### config.mk
export PLATFORM = ihp-sg13g2
export DESIGN_NAME = bf2i_input_buffer_flat
export DESIGN_NICKNAME = d
export VERILOG_FILES = /design/src/rtl/fft_pkg.sv /design/src/rtl/bf2i_input_buffer_if.sv /design/src/rtl/bf2i_input_buffer_half_mem.sv /design/src/rtl/bf2i_input_buffer.sv /design/src/flat_wrapper.sv
export SDC_FILE = /design/constraint.sdc
export NUM_CORES = 2
export LEC_CHECK = 0
export BUFFER_PORTS_ARGS = -buffer_cell sg13g2_buf_2
export CORE_MARGIN = 35
export CORE_UTILIZATION = 55
export DETAILED_ROUTE_END_ITERATION = 16
export GPL_ROUTABILITY_DRIVEN = 1
export HOLD_SLACK_MARGIN = 0.06
export PLACE_DENSITY = 0.81
export SYNTH_ARGS = -nofsm -noshare
export SYNTH_HDL_FRONTEND = slang
export SYNTH_MEMORY_MAX_BITS = 65536
export SYNTH_SLANG_ARGS = --single-unit
### constraint.sdc
create_clock -name clk -period 1.27 [get_ports clk]
set_input_delay 0.0635 -clock clk [delete_from_list [all_inputs] [get_ports clk]]
set_output_delay 0.0635 -clock clk [all_outputs]
set_load 0.02 [all_outputs]
### src/rtl/fft_pkg.sv
// Shared FFT front-end types and default geometry (9-bit samples, 16 lanes, 16-beat half-frame).
package fft_pkg;
  localparam int FFT_WIDTH    = 9;
  localparam int FFT_LANES    = 16;
  localparam int FFT_HALF_CYC = 16;

  typedef logic signed [FFT_WIDTH-1:0] sample_t;

  typedef enum logic [1:0] {IDLE, FILL, PAIR} ibuf_state_e;
endpackage

### src/rtl/bf2i_input_buffer_if.sv
// Sample stream into the input buffer and the paired stream out toward BF2I.
interface bf2i_input_buffer_if
  import fft_pkg::*;
#(
  parameter int WIDTH = FFT_WIDTH,
  parameter int LANES = FFT_LANES
);
  logic                        din_valid;
  logic                        din_sof;
  logic [LANES-1:0][WIDTH-1:0] din_re;
  logic [LANES-1:0][WIDTH-1:0] din_im;
  logic [LANES-1:0][WIDTH-1:0] dout_R1;
  logic [LANES-1:0][WIDTH-1:0] dout_R2;
  logic [LANES-1:0][WIDTH-1:0] dout_Q1;
  logic [LANES-1:0][WIDTH-1:0] dout_Q2;
  logic                        en;
  logic                        dout_sof;
  logic                        frame_err;

  modport master (
    output din_valid, din_sof, din_re, din_im,
    input  dout_R1, dout_R2, dout_Q1, dout_Q2, en, dout_sof, frame_err
  );

  modport slave (
    input  din_valid, din_sof, din_re, din_im,
    output dout_R1, dout_R2, dout_Q1, dout_Q2, en, dout_sof, frame_err
  );
endinterface

### src/rtl/bf2i_input_buffer_half_mem.sv
// Half-frame store: synchronous write, combinational read, no reset (macro-replaceable).
module bf2i_half_mem #(
  parameter int DEPTH = 16,
  parameter int DW    = 288
) (
  input  logic                     clk,
  input  logic                     i_we,
  input  logic [$clog2(DEPTH)-1:0] i_waddr,
  input  logic [DW-1:0]            i_wdata,
  input  logic [$clog2(DEPTH)-1:0] i_raddr,
  output logic [DW-1:0]            o_rdata
);
  logic [DW-1:0] r_mem [DEPTH];

  always_ff @(posedge clk) begin
    if (i_we) r_mem[i_waddr] <= i_wdata;
  end

  assign o_rdata = r_mem[i_raddr];
endmodule

### src/rtl/bf2i_input_buffer.sv
// Stores the first half-frame, then pairs each stored beat with the live second-half beat for BF2I.
module bf2i_input_buffer
  import fft_pkg::*;
#(
  parameter int WIDTH    = FFT_WIDTH,
  parameter int LANES    = FFT_LANES,
  parameter int HALF_CYC = FFT_HALF_CYC
) (
  input logic                clk,
  input logic                rst_n,
  bf2i_input_buffer_if.slave bus
);
  localparam int CW = $clog2(2*HALF_CYC);
  localparam int AW = $clog2(HALF_CYC);
  localparam int DW = 2*WIDTH*LANES;

  ibuf_state_e                 r_state;
  logic [CW-1:0]               r_cnt;
  logic [LANES-1:0][WIDTH-1:0] r_R1, r_R2, r_Q1, r_Q2;
  logic                        r_en, r_sof, r_err;

  logic                        w_we;
  logic [AW-1:0]               w_waddr;
  logic [DW-1:0]               w_rdata;
  logic [LANES-1:0][WIDTH-1:0] w_st_re, w_st_im;

  // An sof always lands in slot 0, whatever state it interrupts.
  always_comb begin
    w_we    = bus.din_valid & (bus.din_sof | (r_state == FILL));
    w_waddr = bus.din_sof ? '0 : r_cnt[AW-1:0];
  end

  // HALF_CYC is a power of 2, so cnt-HALF_CYC in PAIR is just the low bits.
  bf2i_half_mem #(.DEPTH(HALF_CYC), .DW(DW)) u_mem (
    .clk     (clk),
    .i_we    (w_we),
    .i_waddr (w_waddr),
    .i_wdata ({bus.din_im, bus.din_re}),
    .i_raddr (r_cnt[AW-1:0]),
    .o_rdata (w_rdata)
  );

  assign {w_st_im, w_st_re} = w_rdata;

  always_ff @(posedge clk or negedge rst_n) begin
    if (!rst_n) begin
      r_state <= IDLE;
      r_cnt   <= '0;
      r_R1    <= '0;
      r_R2    <= '0;
      r_Q1    <= '0;
      r_Q2    <= '0;
      r_en    <= 1'b0;
      r_sof   <= 1'b0;
      r_err   <= 1'b0;
    end else begin
      r_R1  <= '0;
      r_R2  <= '0;
      r_Q1  <= '0;
      r_Q2  <= '0;
      r_en  <= 1'b0;
      r_sof <= 1'b0;
      r_err <= 1'b0;
      if (bus.din_valid) begin
        if (bus.din_sof) begin
          r_err   <= (r_state != IDLE);
          r_cnt   <= CW'(1);
          r_state <= FILL;
        end else begin
          case (r_state)
            IDLE: r_err <= 1'b1;
            FILL: begin
              r_cnt <= r_cnt + 1'b1;
              if (r_cnt == CW'(HALF_CYC-1)) r_state <= PAIR;
            end
            PAIR: begin
              r_R1  <= w_st_re;
              r_Q1  <= w_st_im;
              r_R2  <= bus.din_re;
              r_Q2  <= bus.din_im;
              r_en  <= 1'b1;
              r_sof <= (r_cnt == CW'(HALF_CYC));
              if (r_cnt == CW'(2*HALF_CYC-1)) begin
                r_cnt   <= '0;
                r_state <= IDLE;
              end else begin
                r_cnt <= r_cnt + 1'b1;
              end
            end
            default: r_state <= IDLE;
          endcase
        end
      end
    end
  end

  assign bus.dout_R1   = r_R1;
  assign bus.dout_R2   = r_R2;
  assign bus.dout_Q1   = r_Q1;
  assign bus.dout_Q2   = r_Q2;
  assign bus.en        = r_en;
  assign bus.dout_sof  = r_sof;
  assign bus.frame_err = r_err;
endmodule

### src/flat_wrapper.sv
// flat-port wrapper written by rule: the top's interface ports become plain ports
module bf2i_input_buffer_flat import fft_pkg::*;
#(
  parameter int WIDTH    = FFT_WIDTH,
  parameter int LANES    = FFT_LANES,
  parameter int HALF_CYC = FFT_HALF_CYC
)
  (clk, rst_n, bus_din_valid, bus_din_sof, bus_din_re, bus_din_im, bus_dout_R1, bus_dout_R2, bus_dout_Q1, bus_dout_Q2, bus_en, bus_dout_sof, bus_frame_err);
  bf2i_input_buffer_if #(.WIDTH(WIDTH), .LANES(LANES)) bus_i ();
  input logic clk;
  input logic rst_n;
  input wire logic [$bits(bus_i.din_valid)-1:0] bus_din_valid;
  input wire logic [$bits(bus_i.din_sof)-1:0] bus_din_sof;
  input wire logic [$bits(bus_i.din_re)-1:0] bus_din_re;
  input wire logic [$bits(bus_i.din_im)-1:0] bus_din_im;
  output wire logic [$bits(bus_i.dout_R1)-1:0] bus_dout_R1;
  output wire logic [$bits(bus_i.dout_R2)-1:0] bus_dout_R2;
  output wire logic [$bits(bus_i.dout_Q1)-1:0] bus_dout_Q1;
  output wire logic [$bits(bus_i.dout_Q2)-1:0] bus_dout_Q2;
  output wire logic [$bits(bus_i.en)-1:0] bus_en;
  output wire logic [$bits(bus_i.dout_sof)-1:0] bus_dout_sof;
  output wire logic [$bits(bus_i.frame_err)-1:0] bus_frame_err;
  assign bus_i.din_valid = bus_din_valid;
  assign bus_i.din_sof = bus_din_sof;
  assign bus_i.din_re = bus_din_re;
  assign bus_i.din_im = bus_din_im;
  assign bus_dout_R1 = bus_i.dout_R1;
  assign bus_dout_R2 = bus_i.dout_R2;
  assign bus_dout_Q1 = bus_i.dout_Q1;
  assign bus_dout_Q2 = bus_i.dout_Q2;
  assign bus_en = bus_i.en;
  assign bus_dout_sof = bus_i.dout_sof;
  assign bus_frame_err = bus_i.frame_err;
  bf2i_input_buffer #(.WIDTH(WIDTH), .LANES(LANES), .HALF_CYC(HALF_CYC)) u_core (.clk(clk), .rst_n(rst_n), .bus(bus_i));
endmodule
==> summary.txt <==
Routing
  • Final WL: 1,040,000 um
  • Vias/cell: 6.48
  • DRT antenna net count: 0
  • Total number of vias: 160,000
  • Remaining DRCs: 0
  • Drt first-iter violations: 11,300
  • DR WL/cell: 42.2 um
  • 1st-pass router iterations: 5

Floorplan
  • CORE AREA: 0.785 sq mm
  • Die Span X: 958 um
  • Die height: 958 um
  • Rows: 234
  • Die Area: 0.918 sq mm
  • Initial core utilization: 55.2%
  • Taps Inserted: 0
  • Ports: 871

Placement
  • Cell area after placement: 0.496 sq mm
  • Port buffer count: 870
  • DP HPWL: 679,000 um
  • DP Cell Count: 22,800
  • GP Congestion: 0.518

Logic synthesis
  • Simple logic cell fraction of the synthesized area: 4.62%
  • Post-synth cell types: 38
  • Avg Cell Area, Syn: 27.2 sq um
  • Mapped Cells: 16,000
  • Yosys warns: 1
  • Yosys reg bits: 5,194
  • Post-synthesis sequential area ratio: 58.7%
  • Largest family of logic cells by synthesized area: multiplexers
  • XOR/XNOR Fraction of Synth Area: 0.00669%
  • Post-synth top flop: dfrbpq_1
  • Post-Syn Area: 0.434 sq mm
  • Post-synthesis mux area share: 29.1%
  • Compound-Gate Fraction of Synth Area: 1.41%
  • Post-synth top area share: 58.7%
  • Yosys top cell by area: dfrbpq_1
  • Top cells by area, synth: dfrbpq_1, mux2_1, mux4_1

STA
  • Final min period: 1.84 ns
  • Final hold vios: 0
  • Slew headroom: 82.2%
  • Final setup margin: -0.572 ns
  • Fin crit share: 145%
  • Max-slew violation count: 0
  • Setup Viol. Count Final: 5,180
  • Pins over their fanout limit: 5
  • Unrepaired setup endpoints after global routing: true
  • Clock skew: 0.0396 ns
  • Max frequency: 543 MHz
  • Worst-margin pin slew: 0.447 ns
  • Final hold slack: 0.234 ns
  • Total negative setup slack: -1366.17 ns

Worst setup path
  • Slowest stage cell, crit path: dfrbpq_2
  • Top cell by count, worst path: buf_1
  • Crit end category: register
  • CP bufs+invs: 14
  • CP max FO: 5
  • CP Launch Type: register
  • Top Family by Delay on Critical Path: buffers and inverters
  • WP data required: 1.71 ns
  • CP Class: register to register
  • Arrival time worst endpoint: 2.28 ns
  • Critical path's largest stage delay: 0.21 ns
  • CP Cell Sequence: buf_2 > nor2b_2 > buf_1 > buf_1 > buf_1 > buf_1 > buf_1 > buf_1 > buf_1 > buf_1 > buf_1 > buf_1 > buf_1 > buf_1 > buf_1 > a22oi_1 > o21ai_1

CTS
  • Clk pin slew, worst setup/hold paths: 0.03 ns
  • Clk sinks: 5,194
  • CTS buffer count: 847
  • H-tree Lvls: 7
  • Clock buffer depth: 5
  • Worst-skew pair later-pin latency: 0.60 ns
  • Clk root buf: buf_16
  • CTS tree: done

Global routing
  • Vias in the first global route: 163,000
  • Antenna violations before repair: 22
  • GRT Overall Usage: 13.6%
  • Grt ovf: 0
  • Global-route wire length before repair: 1,440,000 um
  • Largest net degree at the start of global routing: 17

Power
  • Leakage: 20.1 uW
  • PwrDens: 929 mW/mm^2
  • Maximum vdd ir drop: 0.0296 V

Final layout
  • Finished Cell Area: 0.556 sq mm
  • Final cell count without fillers: 24,600
  • Area growth, synth to finish: 28.1%
  • Final nets: 24,900
  • Final core occ: 70.8%
  • Ratio of cells with drive above 1 in the final layout: 15.5%

Status
  • Outcome: finished, violations left
  • Failing checks: max-fanout violations, negative setup slack

Job
  • Max Cap Viol: 0

Worst hold path
  • HP Class: input port to async pin
## synthesized netlist by cell type (2+ instances only)
cell,n
mux2_1,5760
dfrbpq_1,5194
buf_1,656
nand3_1,579
mux4_1,576
nand2_1,418
buf_8,371
buf_4,346
buf_2,298
nand3b_1,290
and2_1,289
o21ai_1,175
a22oi_1,165
and4_1,165
nand2b_1,130
a21oi_1,126
a21o_1,125
nand4_1,125
buf_16,121
nor2_1,7
nor3_2,7
nor4_2,5
or2_1,4
inv_1,3
nor2b_2,3
nor3_1,3
nand2b_2,2
nor2b_1,2
## state kept, by name, indices dropped and copies added, names as in the netlist
signal / flops
u_core.bus.dout_Q1: 144
u_core.bus.dout_Q2: 144
u_core.bus.dout_R1: 144
u_core.bus.dout_R2: 144
u_core.bus.dout_sof: 1
u_core.bus.en: 1
u_core.bus.frame_err: 1
u_core.r_cnt: 5
u_core.r_state: 2
u_core.u_mem.r_mem: 4608
## per-layer routing
| layer | up-vias | track usage, % | wire (um) |
|---|---|---|---|
| Metal2 | 78200 | 33.6 | 551000 |
| Metal4 | 88 | 1.07 | 59400 |
| Metal1 | 75300 | - | - |
| Metal5 | - | 0 | 739 |
| Metal3 | 6015 | 20.8 | 429000 |
## worst min-delay path, stage by stage
cell,delay (ns)
dlygate4sd3_1,0.36
buf_2,0.13
buf_16,0.11
## path summary, 6_finish.rpt
check,slack (ns),depth (start not counted),startpoint,endpoint
setup / recovery,-0.57,17,u_core.r_state[1]$_DFFE_PN0P_,u_core.r_state[1]$_DFFE_PN0P_
min in group clk,0.30,4,bus_din_re[133],u_core.u_mem.r_mem[10][133]$_DFFE_PP_
hold reg to reg,0.31,1,u_core.u_mem.r_mem[0][189]$_DFFE_PP_,u_core.u_mem.r_mem[0][189]$_DFFE_PP_
setup reg to reg,-0.57,17,u_core.r_state[1]$_DFFE_PN0P_,u_core.r_state[1]$_DFFE_PN0P_
max in group asynchronous,0.22,7,rst_n,u_core.bus.dout_Q1[19]$_DFF_PN0_
hold / removal,0.23,3,rst_n,u_core.bus.dout_R2[134]$_DFF_PN0_
## area by class of cell
class | instances | area, sq um
tie cells | 4608 | 33400
repair buffers | 4991 | 76000
diodes | 10 | 54.4
inverters | 3 | 18.1
multi-input cells | 8965 | 153000
fillers | 28200 | 230000
clock buffers | 858 | 38900
flip-flops and latches | 5194 | 254000
## repair_timing
item                                    in CTS  in global routing
endpoints found under the hold margin     5026                 15
pin swaps                                   39                 49
setup buffers                              104                149
hold buffers                               680                  2
endpoints found under the setup margin    5251               5365
resized for setup                          394                301
## through the flow
step	power (uW)	setup WS [ns]
finish	516000	-0.572
floorplan	334000	-0.0380
CTS	510000	-0.392
global route	528000	-0.628
detailed placement	360000	-0.779
global placement	357000	-0.629
## placed cells by master (no fill, tap or decap), types with 2 or more instances in the layout
master and count:
a21o_1 117, a21o_2 8, a21oi_1 115, a21oi_2 12, a22oi_1 165, and2_1 289, and4_1 163, and4_2 2
antennanp 10, buf_1 1407, buf_16 1288, buf_2 1399, buf_4 310, buf_8 763, dfrbpq_1 5188, dfrbpq_2 6
dlygate4sd3_1 682, inv_1 2, mux2_1 5758, mux2_2 2, mux4_1 576, nand2_1 409, nand2_2 10, nand2b_1 129
nand2b_2 3, nand3_1 579, nand3b_1 290, nand4_1 125, nor2_1 7, nor2b_2 4, nor3_2 10, nor4_2 6
o21ai_1 175, or2_1 3, tiehi 4608
## kinds of logic after synthesis
logic type / Yosys count
simple gates: 2035
compound gates: 592
flops: 5194
other cells: 1
buf+inv: 1795
mux: 6336
xor+xnor: 2
## report_power, final
group | switching, uW | internal, uW | total, uW
Combinational | 33700 | 54200 | 88000
Clock | 51700 | 98300 | 150000
Sequential | 12700 | 266000 | 279000
Power figures use the tool's default switching activity.
